--- src/rtl/spi_pkg.sv ---
// -----------------------------------------------------------------------------
// spi_pkg
//   Shared types and default parameters for the SPI slave block.
//   - spi_state_t : frame FSM states (IDLE / ACTIVE / DONE)
//   - DEF_*       : default frame lengths and synchronizer depth
// -----------------------------------------------------------------------------
package spi_pkg;

    localparam int DEF_MOSI_LEN    = 12;
    localparam int DEF_MISO_LEN    = 8;
    localparam int DEF_SYNC_STAGES = 2;

    typedef enum logic [1:0] {
        IDLE   = 2'd0,
        ACTIVE = 2'd1,
        DONE   = 2'd2
    } spi_state_t;

endpackage : spi_pkg

--- src/rtl/sync_edge_det.sv ---
// -----------------------------------------------------------------------------
// sync_edge_det
//   STAGES-deep synchronizer for an asynchronous input, with single-cycle
//   rise/fall pulses derived from the synchronized level.
//   Ports:
//     clk, rst_n : system clock, asynchronous active-low reset
//     din        : asynchronous input
//     level      : synchronized input (last synchronizer stage)
//     rise, fall : one-cycle pulses on a synchronized 0->1 / 1->0 transition
//   RESET_VAL sets the idle level the chain holds in reset, so that leaving
//   reset with the input at its idle level produces no spurious edge.
// -----------------------------------------------------------------------------
module sync_edge_det
    import spi_pkg::*;
#(
    parameter int   STAGES    = DEF_SYNC_STAGES,
    parameter logic RESET_VAL = 1'b0
) (
    input  logic clk,
    input  logic rst_n,
    input  logic din,
    output logic level,
    output logic rise,
    output logic fall
);

    logic [STAGES-1:0] sync_q;
    logic              prev_q;

    // NOTE: sequential state uses non-blocking assignments only, so every
    // flop in the chain samples the value its neighbour held before the edge.
    always_ff @(posedge clk or negedge rst_n) begin
        if (!rst_n) begin
            sync_q <= {STAGES{RESET_VAL}};
            prev_q <= RESET_VAL;
        end else begin
            sync_q[0] <= din;
            for (int i = 1; i < STAGES; i++) begin
                sync_q[i] <= sync_q[i-1];
            end
            prev_q <= sync_q[STAGES-1];
        end
    end

    assign level = sync_q[STAGES-1];
    assign rise  =  level & ~prev_q;
    assign fall  = ~level &  prev_q;

endmodule : sync_edge_det

--- src/rtl/spi_slave.sv ---
// -----------------------------------------------------------------------------
// spi_slave
//   CPOL=1, MSB-first SPI slave running entirely in the clk domain.
//   sck/ss/mosi are oversampled through SYNC_STAGES flops; mosi is taken from
//   the same stage as sck so data and clock stay aligned.
//   Ports:
//     clk, rst_n : system clock, asynchronous active-low reset
//     sck        : SPI clock from the master (idles high)
//     ss         : slave select, active low
//     mosi       : serial data in
//     miso       : serial data out (0 when idle or once MISO_LEN bits sent)
//     tx_data    : word to send, captured when the frame starts
//     rx_data    : last complete received word
//     rx_valid   : one-cycle pulse when rx_data updates
//     busy       : high from frame start until the FSM returns to IDLE
//     frame_err  : one-cycle pulse when ss deasserts before MOSI_LEN bits
//   Assumes MOSI_LEN >= 2, 2 <= MISO_LEN <= MOSI_LEN, and sck phases of at
//   least 2 clk cycles each.
// -----------------------------------------------------------------------------
module spi_slave
    import spi_pkg::*;
#(
    parameter int MOSI_LEN    = DEF_MOSI_LEN,
    parameter int MISO_LEN    = DEF_MISO_LEN,
    parameter int SYNC_STAGES = DEF_SYNC_STAGES
) (
    input  logic                clk,
    input  logic                rst_n,
    input  logic                sck,
    input  logic                ss,
    input  logic                mosi,
    output logic                miso,
    input  logic [MISO_LEN-1:0] tx_data,
    output logic [MOSI_LEN-1:0] rx_data,
    output logic                rx_valid,
    output logic                busy,
    output logic                frame_err
);

    localparam int CNT_W = $clog2(MOSI_LEN + 1);

    // ------------------------------------------------------------------
    // Input synchronization
    // ------------------------------------------------------------------
    logic sck_level, sck_rise, sck_fall;
    logic ss_level, ss_rise, ss_fall;
    logic [SYNC_STAGES-1:0] mosi_sync_q;
    logic mosi_s;

    sync_edge_det #(.STAGES(SYNC_STAGES), .RESET_VAL(1'b1)) u_sck_sync (
        .clk   (clk),
        .rst_n (rst_n),
        .din   (sck),
        .level (sck_level),
        .rise  (sck_rise),
        .fall  (sck_fall)
    );

    sync_edge_det #(.STAGES(SYNC_STAGES), .RESET_VAL(1'b1)) u_ss_sync (
        .clk   (clk),
        .rst_n (rst_n),
        .din   (ss),
        .level (ss_level),
        .rise  (ss_rise),
        .fall  (ss_fall)
    );

    // Only the sck rising edge and the ss level/falling edge are needed.
    logic unused_sync;
    assign unused_sync = &{1'b0, sck_level, sck_fall, ss_rise};

    // mosi needs no edge detection, only the same depth as sck.
    always_ff @(posedge clk or negedge rst_n) begin
        if (!rst_n) begin
            mosi_sync_q <= '0;
        end else begin
            mosi_sync_q[0] <= mosi;
            for (int i = 1; i < SYNC_STAGES; i++) begin
                mosi_sync_q[i] <= mosi_sync_q[i-1];
            end
        end
    end

    assign mosi_s = mosi_sync_q[SYNC_STAGES-1];

    // ------------------------------------------------------------------
    // Frame FSM
    // ------------------------------------------------------------------
    spi_state_t state_q, state_d;

    logic [CNT_W-1:0]    count_q;
    logic [CNT_W-1:0]    count_inc;
    logic                last_bit;
    logic                more_tx;
    logic [MOSI_LEN-2:0] rx_shift_q;
    logic [MOSI_LEN-1:0] rx_next;
    // Holds the tx bits still to be sent after the one currently on miso.
    logic [MISO_LEN-2:0] tx_shift_q;

    assign count_inc = count_q + CNT_W'(1);
    assign last_bit  = (count_q == CNT_W'(MOSI_LEN - 1));
    assign more_tx   = (count_inc < CNT_W'(MISO_LEN));
    assign rx_next   = {rx_shift_q, mosi_s};

    // NOTE: all control and data flops are reset; a frame aborted by reset
    // must leave nothing behind that could later look like valid data.
    always_ff @(posedge clk or negedge rst_n) begin
        if (!rst_n) begin
            state_q <= IDLE;
        end else begin
            state_q <= state_d;
        end
    end

    // NOTE: the default assignment first keeps this block free of latches
    // on every path through the case statement.
    always_comb begin
        state_d = state_q;
        unique case (state_q)
            IDLE: begin
                if (ss_fall) state_d = ACTIVE;
            end
            ACTIVE: begin
                if (ss_level)                  state_d = IDLE;
                else if (sck_rise && last_bit) state_d = DONE;
            end
            DONE: begin
                // A new ss falling edge here is intentionally lost: the
                // master must deassert ss before another frame can start.
                if (ss_level) state_d = IDLE;
            end
            default: state_d = IDLE;
        endcase
    end

    always_comb begin
        busy = (state_q != IDLE);
    end

    // ------------------------------------------------------------------
    // Datapath: shift registers, counter, registered outputs
    // ------------------------------------------------------------------
    always_ff @(posedge clk or negedge rst_n) begin
        if (!rst_n) begin
            count_q    <= '0;
            rx_shift_q <= '0;
            tx_shift_q <= '0;
            rx_data    <= '0;
            rx_valid   <= 1'b0;
            frame_err  <= 1'b0;
            miso       <= 1'b0;
        end else begin
            rx_valid  <= 1'b0;
            frame_err <= 1'b0;
            unique case (state_q)
                IDLE: begin
                    miso <= 1'b0;
                    if (ss_fall) begin
                        miso       <= tx_data[MISO_LEN-1];
                        tx_shift_q <= tx_data[MISO_LEN-2:0];
                        count_q    <= '0;
                    end
                end
                ACTIVE: begin
                    if (ss_level) begin
                        frame_err <= 1'b1;
                        miso      <= 1'b0;
                        count_q   <= '0;
                    end else if (sck_rise) begin
                        count_q    <= count_inc;
                        rx_shift_q <= rx_next[MOSI_LEN-2:0];
                        tx_shift_q <= tx_shift_q << 1;
                        miso       <= more_tx ? tx_shift_q[MISO_LEN-2] : 1'b0;
                        if (last_bit) begin
                            rx_data  <= rx_next;
                            rx_valid <= 1'b1;
                        end
                    end
                end
                DONE: begin
                    miso <= 1'b0;
                end
                default: begin
                    miso <= 1'b0;
                end
            endcase
        end
    end

endmodule : spi_slave

--- config.mk ---
export PLATFORM = ihp-sg13g2
export DESIGN_NAME = spi_slave
export DESIGN_NICKNAME = d
export VERILOG_FILES = /design/src/rtl/spi_pkg.sv /design/src/rtl/sync_edge_det.sv /design/src/rtl/spi_slave.sv
export SDC_FILE = /design/constraint.sdc
export NUM_CORES = 1
export LEC_CHECK = 0
export BUFFER_PORTS_ARGS = -buffer_cell sg13g2_buf_2
export CORE_UTILIZATION = 50
export CTS_BUF_LIST = sg13g2_buf_16
export DETAILED_ROUTE_END_ITERATION = 12
export GPL_ROUTABILITY_DRIVEN = 0
export PLACE_DENSITY = 0.8
export SYNTH_ARGS = -nofsm -noshare
export SYNTH_HDL_FRONTEND = slang
export SYNTH_HIERARCHICAL = 1
export SYNTH_SLANG_ARGS = --single-unit
--- constraint.sdc ---
create_clock -name clk -period 1.4 [get_ports clk]
set_clock_uncertainty 0.2 [all_clocks]
set_input_delay 0 -clock clk [delete_from_list [all_inputs] [get_ports clk]]
set_output_delay 0 -clock clk [all_outputs]
set_load 0.01 [all_outputs]
# Yosys cells after proc, flatten, opt, wreduce, memory -nomap -nowiden
# Cells that the tools add are included.
[totals]
out_inout_bits = 16
register_bits = 47
wordCells = 61
inputBits = 13
[classes]
n_addsub = 1
n_bitwise = 4
reduce_logical = 9
n_eq_ne = 9
muxes = 24
order_cmp = 1
[op_table]
columns = ["cell", "n"]
rows = [
  ["7-bit 2-to-1 mux", 3],
  ["7-bit case mux with 2 select lines", 1],
  ["4-bit 2-to-1 mux", 3],
  ["1-bit 2-to-1 mux", 10],
  ["3-bit AND reduction", 3],
  ["2-bit 2-to-1 mux", 4],
  ["4-bit case mux with 2 select lines", 1],
  ["4-bit AND reduction", 2],
  ["2-bit != test, second input constant", 3],
  ["3-bit by 2-bit != test with 1-bit output, second input constant", 2],
  ["2-bit case mux with 3 select lines", 1],
  ["4-bit by 1-bit adder with 4-bit output, second input constant", 1],
  ["4-bit == test, second input constant", 1],
  ["4-bit less-than comparator, second input constant", 1],
  ["2-bit nonzero test", 2],
  ["1-bit bitwise AND", 2],
  ["2-bit by 1-bit == test with 1-bit output, second input constant", 1],
  ["2-bit == test, second input constant", 1],
  ["2-bit zero test", 1],
  ["2-bit by 1-bit != test with 1-bit output, second input constant", 1],
  ["1-bit inverter", 2],
  ["1-bit case mux with 2 select lines", 1],
  ["1-bit logical AND", 1],
]

# Longest topological paths before layout
# Gate-level depths: netlist of run 1.
[depth]
depth_word = 6
mapped_depth = 7
depth_no_buf = 5

# Modules after synthesis
# Netlist of run 1, hierarchy kept.
[modules_own_cells]
columns = ["mod", "area_each_um2", "instances", "cells_each", "seq_area_each_um2"]
rows = [
  ["spi_slave", 3149.7, 1, 131, 2008.5],
  ["sync_edge_det", 183.3, 2, 7, 147.0],
]

# Least setup slack after synthesis of run 1
# No wires, ideal clock.
[synth_timing]
path_kind = "reg-to-reg"
startpoint = "register u_sck_sync.prev_q"
endpoint = "register rx_data[0]"
t_arrival_ps = 1033
path_buffers = 2
period_less_slack_ps = 1354
setup_time_ps = 122
stages_incl_launch_ff = 8
required_time_ps = 1078
setup_slack_ps = 46
path_cell_list = "dfrbpq_1 -> nor2b_2 -> inv_1 -> nor3_2 -> and2_1 -> buf_2 -> buf_8 -> mux2_1"
[synth_via]
elab_chain_len = 3
[synth_rtl]
columns = ["element", "line", "source"]
rows = [
  ["from (decl)", "sync_edge_det.sv:28", "logic prev_q;"],
  ["from (signal assigned)", "sync_edge_det.sv:41", "prev_q <= sync_q[STAGES-1];"],
  ["1-bit inverter", "sync_edge_det.sv:46", "assign rise = level & ~prev_q;"],
  ["1-bit bitwise AND", "sync_edge_det.sv:46", ""],
  ["via sck_rise", "spi_slave.sv:45", "logic sck_level, sck_rise, sck_fall;"],
  ["4-bit AND reduction (no source line)", "-", ""],
  ["to (signal assigned)", "spi_slave.sv:175", "rx_data <= rx_next;"],
  ["to (decl)", "spi_slave.sv:34", "output logic [MOSI_LEN-1:0] rx_data,"],
]
# The timed path passes the listed nets, and every way through them passes these cells.
# A chain may end at the register's enable or synchronous reset.

# Worst setup path in the final report of run 1
[layout_timing]
startpoint = "register u_ss_sync.sync_q[1]"
endpoint = "register tx_shift_q[4]"
[layout_via]
elab_chain_len = 4
word_cells_on_any_way = 5
classes_between = "2 x eq/ne; 2 x bitwise; 1 x reduce/logical"
[layout_rtl]
columns = ["element", "line", "source"]
rows = [
  ["from (decl)", "sync_edge_det.sv:27", "logic [STAGES-1:0] sync_q;"],
  ["from (signal assigned)", "sync_edge_det.sv:34", "sync_q <= {STAGES{RESET_VAL}};"],
  ["from (signal, indexed assignment)", "sync_edge_det.sv:39", "sync_q[i] <= sync_q[i-1];"],
  ["1-bit inverter (no source line)", "-", ""],
  ["1-bit bitwise AND", "sync_edge_det.sv:47", "assign fall = ~level & prev_q;"],
  ["2-bit != test (no source line)", "-", ""],
  ["4-bit AND reduction (no source line) *", "-", ""],
  ["to (signal assigned)", "spi_slave.sv:160", "tx_shift_q <= tx_data[MISO_LEN-2:0];"],
  ["to (signal assigned)", "spi_slave.sv:172", "tx_shift_q <= tx_shift_q << 1;"],
  ["to (decl)", "spi_slave.sv:98", "logic [MISO_LEN-2:0] tx_shift_q;"],
]
# Mark *: on every way between the ends. The rest lies on a longest branch, timed or not.

==> reports/metrics.cfg, run 1 <==
[placement]
io_buffers = 28
post-dp-hpwl_mm = 3.74
dp_slack_ns = 0.00488

[timing]
finalCritPeriodShare_pct = 93.5
hold_viol_final = 1
drv_slew = 0
worstMarginPinSlew_ns = 0.344
drv_fanout = 0
timing.hold.ws_ns = -0.00243
max_freq_mhz = 764
max_slew_margin_pct = 86.3
rsz0062_at_grt = false
setup_slack_ns = 0.0904
fin_tns_setup_ns = 0
finalSetupViolCount = 0
period_minus_slack_ns = 1.31

[floorplan]
die_area_um2 = 14000
die_h_um = 118
initial_core_util_pct = 52.9
die_x_um = 118
rows = 21
io_pins = 29
core_area_um2 = 6590
taps = 0

[critical_path]
max_stage_delay_ns = 0.21
reg2reg_depth = 5
critPathLaunchType = register
worstPathMaxFanout = 7
end_kind = register
crit_start = u_ss_sync/sync_q[1]
path_class = reg -> reg
cp_top_family = simple AND/OR/NAND/NOR gates
path_cells = inv_1, nor2b_1, a21oi_1, nor2_2, mux2_1
cp.arrival_ns = 1.15
cp.depth = 5
critPathSlowestCell = mux2_1
timing.rr.start = u_ss_sync/sync_q[1]
cp.required_ns = 1.24
path_buf_inv = 1

[run_status]
violations = negative hold slack
status = complete, but fails checks

[pwr]
max-vdd-ir-drop_v = 0.0113
p_leak_uw = 0.172
powerDensity_nw_per_um2 = 805

[clock_tree]
root_buffer = buf_16
clockBufferDepth = 2
clk_latency_ns = 0.16
h-tree-depth = 3
path_clk_slew_ns = 0.02
cts_sinks = 47
cts_buffers = 9
cts_tree = done

[yosys]
syn_avg_cell_area_um2 = 24.5
mappedNetlistNets = 155
synth-warning-count = 5
synth.cell_area_um2 = 3490
syn-instance-count = 142

[layout]
antennaDiodeCount = 0
area_delta_synth_final_pct = 28.0
final_cell_mix = dfrbpq_1 (47), mux2_1 (34), buf_2 (32)
final_common_cell = dfrbpq_1
fin_nets = 219
utilization_pct = 67.7
nFillCells = 284
drive_gt1_share_pct = 22.9

[global_routing]
grt_pass1_vias = 1327
grt_max_degree = 9
grt_pass1_wl_mm = 8.46
antenna_found_initial = 0
grt-ovfl-total = 0
grtUsageTotal_pct = 5.55

[drt]
vias_per_cell = 5.91
dr.pass1.iters = 4
drtIter0Drc = 62
postRouteAntennaNets = 0
wl_per_cell_um = 25.1
vias = 1212
drc_errors = 0
routed_wl_mm = 5.15

[worst_hold_path]
worstHoldPathCells = 0
worstHoldStart = mosi_sync_q[0]
hold_class = reg -> reg

[run]
maxCapViolations = 0

registers in the layout, indices dropped and copies added (netlist names), 2 cells and up:
signal             count
state_q                2
u_ss_sync/sync_q       2
mosi_sync_q            2
rx_data               12
rx_shift_q            11
tx_shift_q             7
u_sck_sync/sync_q      2
count_q                4
metrics by stage:
| stage | total power (µW) | instances | cell area [µm²] |
|---|---|---|---|
| 4_1_cts | 3620 | 205 | 4450 |
| 3_3_place_gp | 2250 | 181 | 3810 |
| 2_1_floorplan | 2180 | 142 | 3490 |
| 6_report | 3590 | 205 | 4460 |
| 5_1_grt | 3690 | 205 | 4460 |
| 3_5_place_dp | 2270 | 181 | 3810 |
repair_timing:
action / 4_1_cts / 5_1_grt
hold endpoints to repair: 17 / 0
setup endpoints to repair: 0 / 16
hold buffers: 14 / 0
resized for setup: 0 / 3
setup buffers: 0 / 0
per-layer routing:
layer | track usage (%) | vias up | wire length [µm]
Metal1 | - | 652 | -
Metal2 | 15.1 | 542 | 3090
Metal3 | 7.96 | 16 | 1980
Metal4 | 0 | 2 | 65
Metal5 | 0 | - | 8
worst register-to-register path, stage by stage (launching register included):
cell and delay [ns]:
dfrbpq_1 0.19, inv_1 0.09, nor2b_1 0.18, a21oi_1 0.13, nor2_2 0.19, mux2_1 0.21
power breakdown:
part | total, µW | internal, µW | switching, µW
clock network | 1310 | 935 | 379
logic | 231 | 136 | 94.8
registers | 2050 | 2000 | 51.1
total | 3590 | 3070 | 525
area by class of cell:
type,instances,area (µm²),share of cell area (%)
Clock buffer,9,408,9.15
Clock inverter,1,5.44,0.122
Inverter,10,54.4,1.22
Multi-Input combinational cell,80,1070,23.9
Sequential cell,47,2300,51.6
Timing Repair Buffer,58,622,14.0
path summary, 6_finish.rpt:
kind	slack [ns]	end
min	-0.002	mosi_sync_q[1]
max	0.09	tx_shift_q[4]
max in group asynchronous	0.37	rx_shift_q[4]
min reg2reg	-0.002	mosi_sync_q[1]
max reg2reg	0.09	tx_shift_q[4]
min in group asynchronous	0.24	state_q[1]
No activity file was read; power rests on OpenSTA's default activity.
==> inputs of run 2 (changes only) <==
--- a/config.mk
+++ b/config.mk
@@ -6,6 +6,7 @@
 export NUM_CORES = 1
 export LEC_CHECK = 0
 export BUFFER_PORTS_ARGS = -buffer_cell sg13g2_buf_2
+export CORE_ASPECT_RATIO = 0.6
 export CORE_UTILIZATION = 50
 export CTS_BUF_LIST = sg13g2_buf_16
 export DETAILED_ROUTE_END_ITERATION = 12
==> run 2 against run 1 <==
Compared with the run above:
- the flow now finishes without violations
- combinational power is essentially flat
- global-route usage grew 0.18 points
- fmax shrank 2.2%
- power grew 0.28%
- final area grew 0.41%
- critical endpoint is now rx_shift_q[4]
==> reports/metrics.cfg, run 2 (synthesis gave the netlist of run 1 again) <==
[run_status]
status = completed

[layout]
fin_nets = 221
final_common_cell = dfrbpq_1
fin_area_um2 = 4480
area_delta_synth_final_pct = 28.5
drive_gt1_share_pct = 22.2
largest_reg_flops = 12
utilization_pct = 68.9
final_cell_mix = dfrbpq_1 (47), mux2_1 (34), buf_2 (31)
antennaDiodeCount = 0
top_register = rx_data
reg_top3 = rx_data (12), rx_shift_q (11), tx_shift_q (7)

[timing]
max_freq_mhz = 747
max_slew_margin_pct = 90.5
worstMarginPinSlew_ns = 0.237
finalCritPeriodShare_pct = 95.6
drv_fanout = 0
hold_viol_final = 0
finalSetupViolCount = 0
period_minus_slack_ns = 1.34
drv_slew = 0

[drt]
dr.pass1.iters = 4
drtIter0Drc = 151
wl_per_cell_um = 26.5
vias = 1273
routed_wl_mm = 5.49
vias_per_cell = 6.15
drc_errors = 0
postRouteAntennaNets = 0

[critical_path]
critPathLaunchType = register
worstPathMaxFanout = 8
cp.required_ns = 1.24
reg2reg_depth = 5
path_class = reg -> reg
cp.arrival_ns = 1.18
end_kind = register

[global_routing]
grt_pass1_vias = 1340
grt-ovfl-total = 0
grtUsageTotal_pct = 5.73
grt_max_degree = 9
grt_pass1_wl_mm = 8.69
antenna_found_initial = 0

[clock_tree]
cts_buffers = 9
h-tree-depth = 3
path_clk_slew_ns = 0.02
cts_tree = done
clockBufferDepth = 2
root_buffer = buf_16
cts_sinks = 47
clk_latency_ns = 0.16

[pwr]
powerDensity_nw_per_um2 = 804
max-vdd-ir-drop_v = 0.00657
p_leak_uw = 0.168

[floorplan]
die_h_um = 99.7
core_area_um2 = 6500
initial_core_util_pct = 53.6
rows = 16
taps = 0
die_x_um = 143
io_pins = 29
die_area_um2 = 14200

[worst_hold_path]
worstHoldPathCells = 0
hold_class = reg -> reg

[run]
maxCapViolations = 0

[placement]
post-dp-hpwl_mm = 3.77
io_buffers = 28
place_area_um2 = 3800

[run 2: changes by cell type in the layout (fill, tap and decap cells not counted)]
cell	before	now
buf_1	11	12
and2_2	1	0
buf_8	1	0
and2_1	1	2
dlygate4sd3_1	14	15
buf_2	32	31
buf_4	0	2
[run 2: per-stage QoR]
stage	setup slack, ns	TNS, ns	std cells	hold slack [ns]	power (µW)
3_5_place_dp	0.0901	0	180	-0.108	2260
5_1_grt	-0.00767	-0.0121	207	0.0320	3700
2_1_floorplan	0.0747	0	142	-0.168	2180
3_3_place_gp	0.147	0	180	-0.108	2250
4_1_cts	0.0697	0	205	0.0215	3620
6_report	0.0611	0	207	0.0184	3600
[run 2: cell type report]
cell class | instances | area (µm²)
repair buffers | 60 | 642
clock inverters | 1 | 5.44
clock buffers | 9 | 408
multi-input cells | 80 | 1070
fillers | 265 | 2020
flip-flops and latches | 47 | 2300
inverters | 10 | 54.4
[run 2: worst paths after layout]
| check | startpoint | end | slack [ns] |
|---|---|---|---|
| hold reg to reg | u_ss_sync/sync_q[1] | u_ss_sync/prev_q | 0.02 |
| min in group asynchronous | rst_n | mosi_sync_q[0] | 0.22 |
| setup reg to reg | u_sck_sync/prev_q | rx_shift_q[4] | 0.06 |
| setup / recovery | u_sck_sync/prev_q | rx_shift_q[4] | 0.06 |
| max in group asynchronous | rst_n | tx_shift_q[0] | 0.36 |
| hold / removal | u_ss_sync/sync_q[1] | u_ss_sync/prev_q | 0.02 |
[run 2: worst max-delay path, cell delays in order, from the launching register on]
cell	delay (ns)
dfrbpq_1	0.16
nor2b_2	0.16
inv_1	0.10
nor3_2	0.14
buf_1	0.25
mux2_1	0.21
[run 2: report_power, final]
part	total, µW	internal [µW]	switching (µW)
Combinational	230	136	93.8
Clock	1310	934	380
Sequential	2060	2000	61.1
[run 2: per-layer routing]
metal	global-route usage, %	vias up	wire length (µm)	part of all wire, %
Metal1	-	655	-	-
Metal2	15.2	590	3000	55
Metal3	8.49	28	2280	42
Metal4	0.135	0	204	3.7
Metal5	0	-	0	0
[run 2: timing repair]
| item | 4_1_cts | 5_1_grt |
|---|---|---|
| hold buffers | 15 | 0 |
| endpoints found under the setup margin | 0 | 4 |
| setup buffers | 0 | 2 |
| gates resized for setup | 0 | 2 |
| endpoints found under the hold margin | 21 | 0 |
==> inputs of run 3 (changes only) <==
--- a/config.mk
+++ b/config.mk
@@ -6,12 +6,11 @@
 export NUM_CORES = 1
 export LEC_CHECK = 0
 export BUFFER_PORTS_ARGS = -buffer_cell sg13g2_buf_2
-export CORE_ASPECT_RATIO = 0.6
-export CORE_UTILIZATION = 50
+export CORE_UTILIZATION = 55
 export CTS_BUF_LIST = sg13g2_buf_16
 export DETAILED_ROUTE_END_ITERATION = 12
 export GPL_ROUTABILITY_DRIVEN = 0
-export PLACE_DENSITY = 0.8
+export PLACE_DENSITY = 0.83
 export SYNTH_ARGS = -nofsm -noshare
 export SYNTH_HDL_FRONTEND = slang
 export SYNTH_HIERARCHICAL = 1
==> constraint.sdc (replaced) <==
create_clock -name clk -period 1.5 [get_ports clk]
set_clock_uncertainty 0.2 [all_clocks]
set_input_delay 0 -clock clk [delete_from_list [all_inputs] [get_ports clk]]
set_output_delay 0 -clock clk [all_outputs]
set_load 0.01 [all_outputs]
==> run 3 against run 2 <==
Compared with the run above:
- utilization is 5.3 points higher
- final area is 0.85% lower
- combinational power is 10% lower
- setup slack better by 0.045 ns
- count of clock-buffer cells in the layout stayed put
- non-clock buffer count is 5 lower
- wire length is 7.9% lower
- worst hold slack worse by 0.011 ns
- via count is 5.9% lower
- fmax is 3.9% lower
- die area is 7.7% lower
- critical path type unchanged
- largest power group unchanged
==> reports/metrics.cfg, run 3 (synthesis gave the netlist of run 1 again) <==
[floorplan]
taps = 0
die_area_um2 = 13100
die_x_um = 115
core_area_um2 = 5990
initial_core_util_pct = 58.2
rows = 20
die_h_um = 115
io_pins = 29

[timing]
finalCritPeriodShare_pct = 92.9
setup_slack_ns = 0.106
max_slew_margin_pct = 87.2
drv_fanout = 0
hold_viol_final = 0
worstMarginPinSlew_ns = 0.321
rsz0062_at_grt = false
period_minus_slack_ns = 1.39
drv_slew = 0
fin_tns_setup_ns = 0
max_freq_mhz = 717
finalSetupViolCount = 0

[global_routing]
grt_pass1_wl_mm = 8.37
grtUsageTotal_pct = 5.88
grt_max_degree = 9
grt_pass1_vias = 1299
antenna_found_initial = 0
grt-ovfl-total = 0

[placement]
io_buffers = 28
place_area_um2 = 3790
dp_slack_ns = 0.0471
post-dp-hpwl_mm = 3.64

[critical_path]
worstPathMaxFanout = 8
cp.arrival_ns = 1.23
cp.required_ns = 1.34
path_class = reg -> reg
critPathLaunchType = register
end_kind = register

[worst_hold_path]
hold_class = reg -> reg

[pwr]
max-vdd-ir-drop_v = 0.00592
p_comb_share_pct = 6.2
internal_power_uw = 2860
powerDensity_nw_per_um2 = 754
power_uw = 3350
switching_share_pct = 14.6
seqPwrFrac_pct = 57.3
p_leak_uw = 0.139
pwr-share-clk_pct = 36.5
p_sw_uw = 490

[layout]
reg_top3 = rx_data (12), rx_shift_q (11), tx_shift_q (7)
final_common_cell = dfrbpq_1
fin_area_um2 = 4440
drive_gt1_share_pct = 22.3
top_register = rx_data
antennaDiodeCount = 0
area_delta_synth_final_pct = 27.4
fin_nets = 216
largest_reg_flops = 12
final_cell_mix = dfrbpq_1 (47), mux2_1 (34), buf_2 (29)

[clock_tree]
clk_latency_ns = 0.16
post-cts-setup-buffer-count = 0
cts_tree = done
cts_buffers = 9
path_clk_slew_ns = 0.02
cts_sinks = 47
clockBufferDepth = 2
h-tree-depth = 3
root_buffer = buf_16

[run_status]
status = completed

[drt]
wl_per_cell_um = 25.0
vias_per_cell = 5.93
postRouteAntennaNets = 0
drtIter0Drc = 61
metal2_length_mm = 3.06
dr.pass1.iters = 4
route.metal4.wl_um = 74
vias = 1198
routed_wl_mm = 5.06
drc_errors = 0
route.metal3.wl_mm = 1.92

[run]
maxCapViolations = 0

run 3: path summary, 6_finish.rpt:
| check | from | endpoint | slack, ns | cells past startpoint |
|---|---|---|---|---|
| min in group asynchronous | rst_n | state_q[0] | 0.26 | 2 |
| worst max register to register | u_sck_sync/prev_q | rx_shift_q[2] | 0.11 | 6 |
| worst min register to register | mosi_sync_q[0] | mosi_sync_q[1] | 0.007 | 0 |
| worst max-delay path | u_sck_sync/prev_q | rx_shift_q[2] | 0.11 | 6 |
| worst min-delay path | mosi_sync_q[0] | mosi_sync_q[1] | 0.007 | 0 |
| max in group asynchronous | rst_n | rx_data[9] | 0.42 | 4 |
run 3: through the flow:
step | instances | hold WS [ns] | utilization [%]
after floorplan | 142 | -0.168 | -
after global placement | 178 | -0.107 | 63.3
after detailed placement | 178 | -0.108 | 63.3
after CTS | 202 | 0.00491 | 74.0
after global routing | 202 | 0.0135 | 74.2
final | 202 | 0.00714 | 74.2
run 3: final cells by class:
| class | instances | area, µm² |
|---|---|---|
| multi-input combinational | 80 | 1070 |
| fill | 216 | 1550 |
| clock buffer | 9 | 408 |
| sequential | 47 | 2300 |
| clock inverter | 1 | 5.44 |
| inverter | 10 | 54.4 |
| timing repair buffer | 55 | 602 |
run 3: power by group through the flow:
stage	logic, µW	clock network, µW	registers [µW]
2_1_floorplan	125	0	1910
3_3_place_gp	173	0	1920
3_5_place_dp	179	0	1930
4_1_cts	206	1230	1920
5_1_grt	223	1280	1930
6_report	206	1220	1920
run 3: metal layers:
layer,part of all wire [%],track usage (%),vias to the layer above
Metal5,0,0,-
Metal4,1.5,0,0
Metal3,38,8.16,19
Metal2,61,16.4,530
Metal1,-,-,649
run 3: worst max-delay path: stages, from the launching register on:
cell and delay, ns:
dfrbpq_1 0.17, nor2b_2 0.16, inv_1 0.10, nor3_2 0.12, buf_1 0.18, buf_4 0.18
mux2_1 0.17
run 3: repair_timing:
item | 4_1_cts | 5_1_grt
setup endpoints to repair | 0 | 10
gates resized for setup | 0 | 3
hold buffers | 14 | 0
hold endpoints to repair | 18 | 0
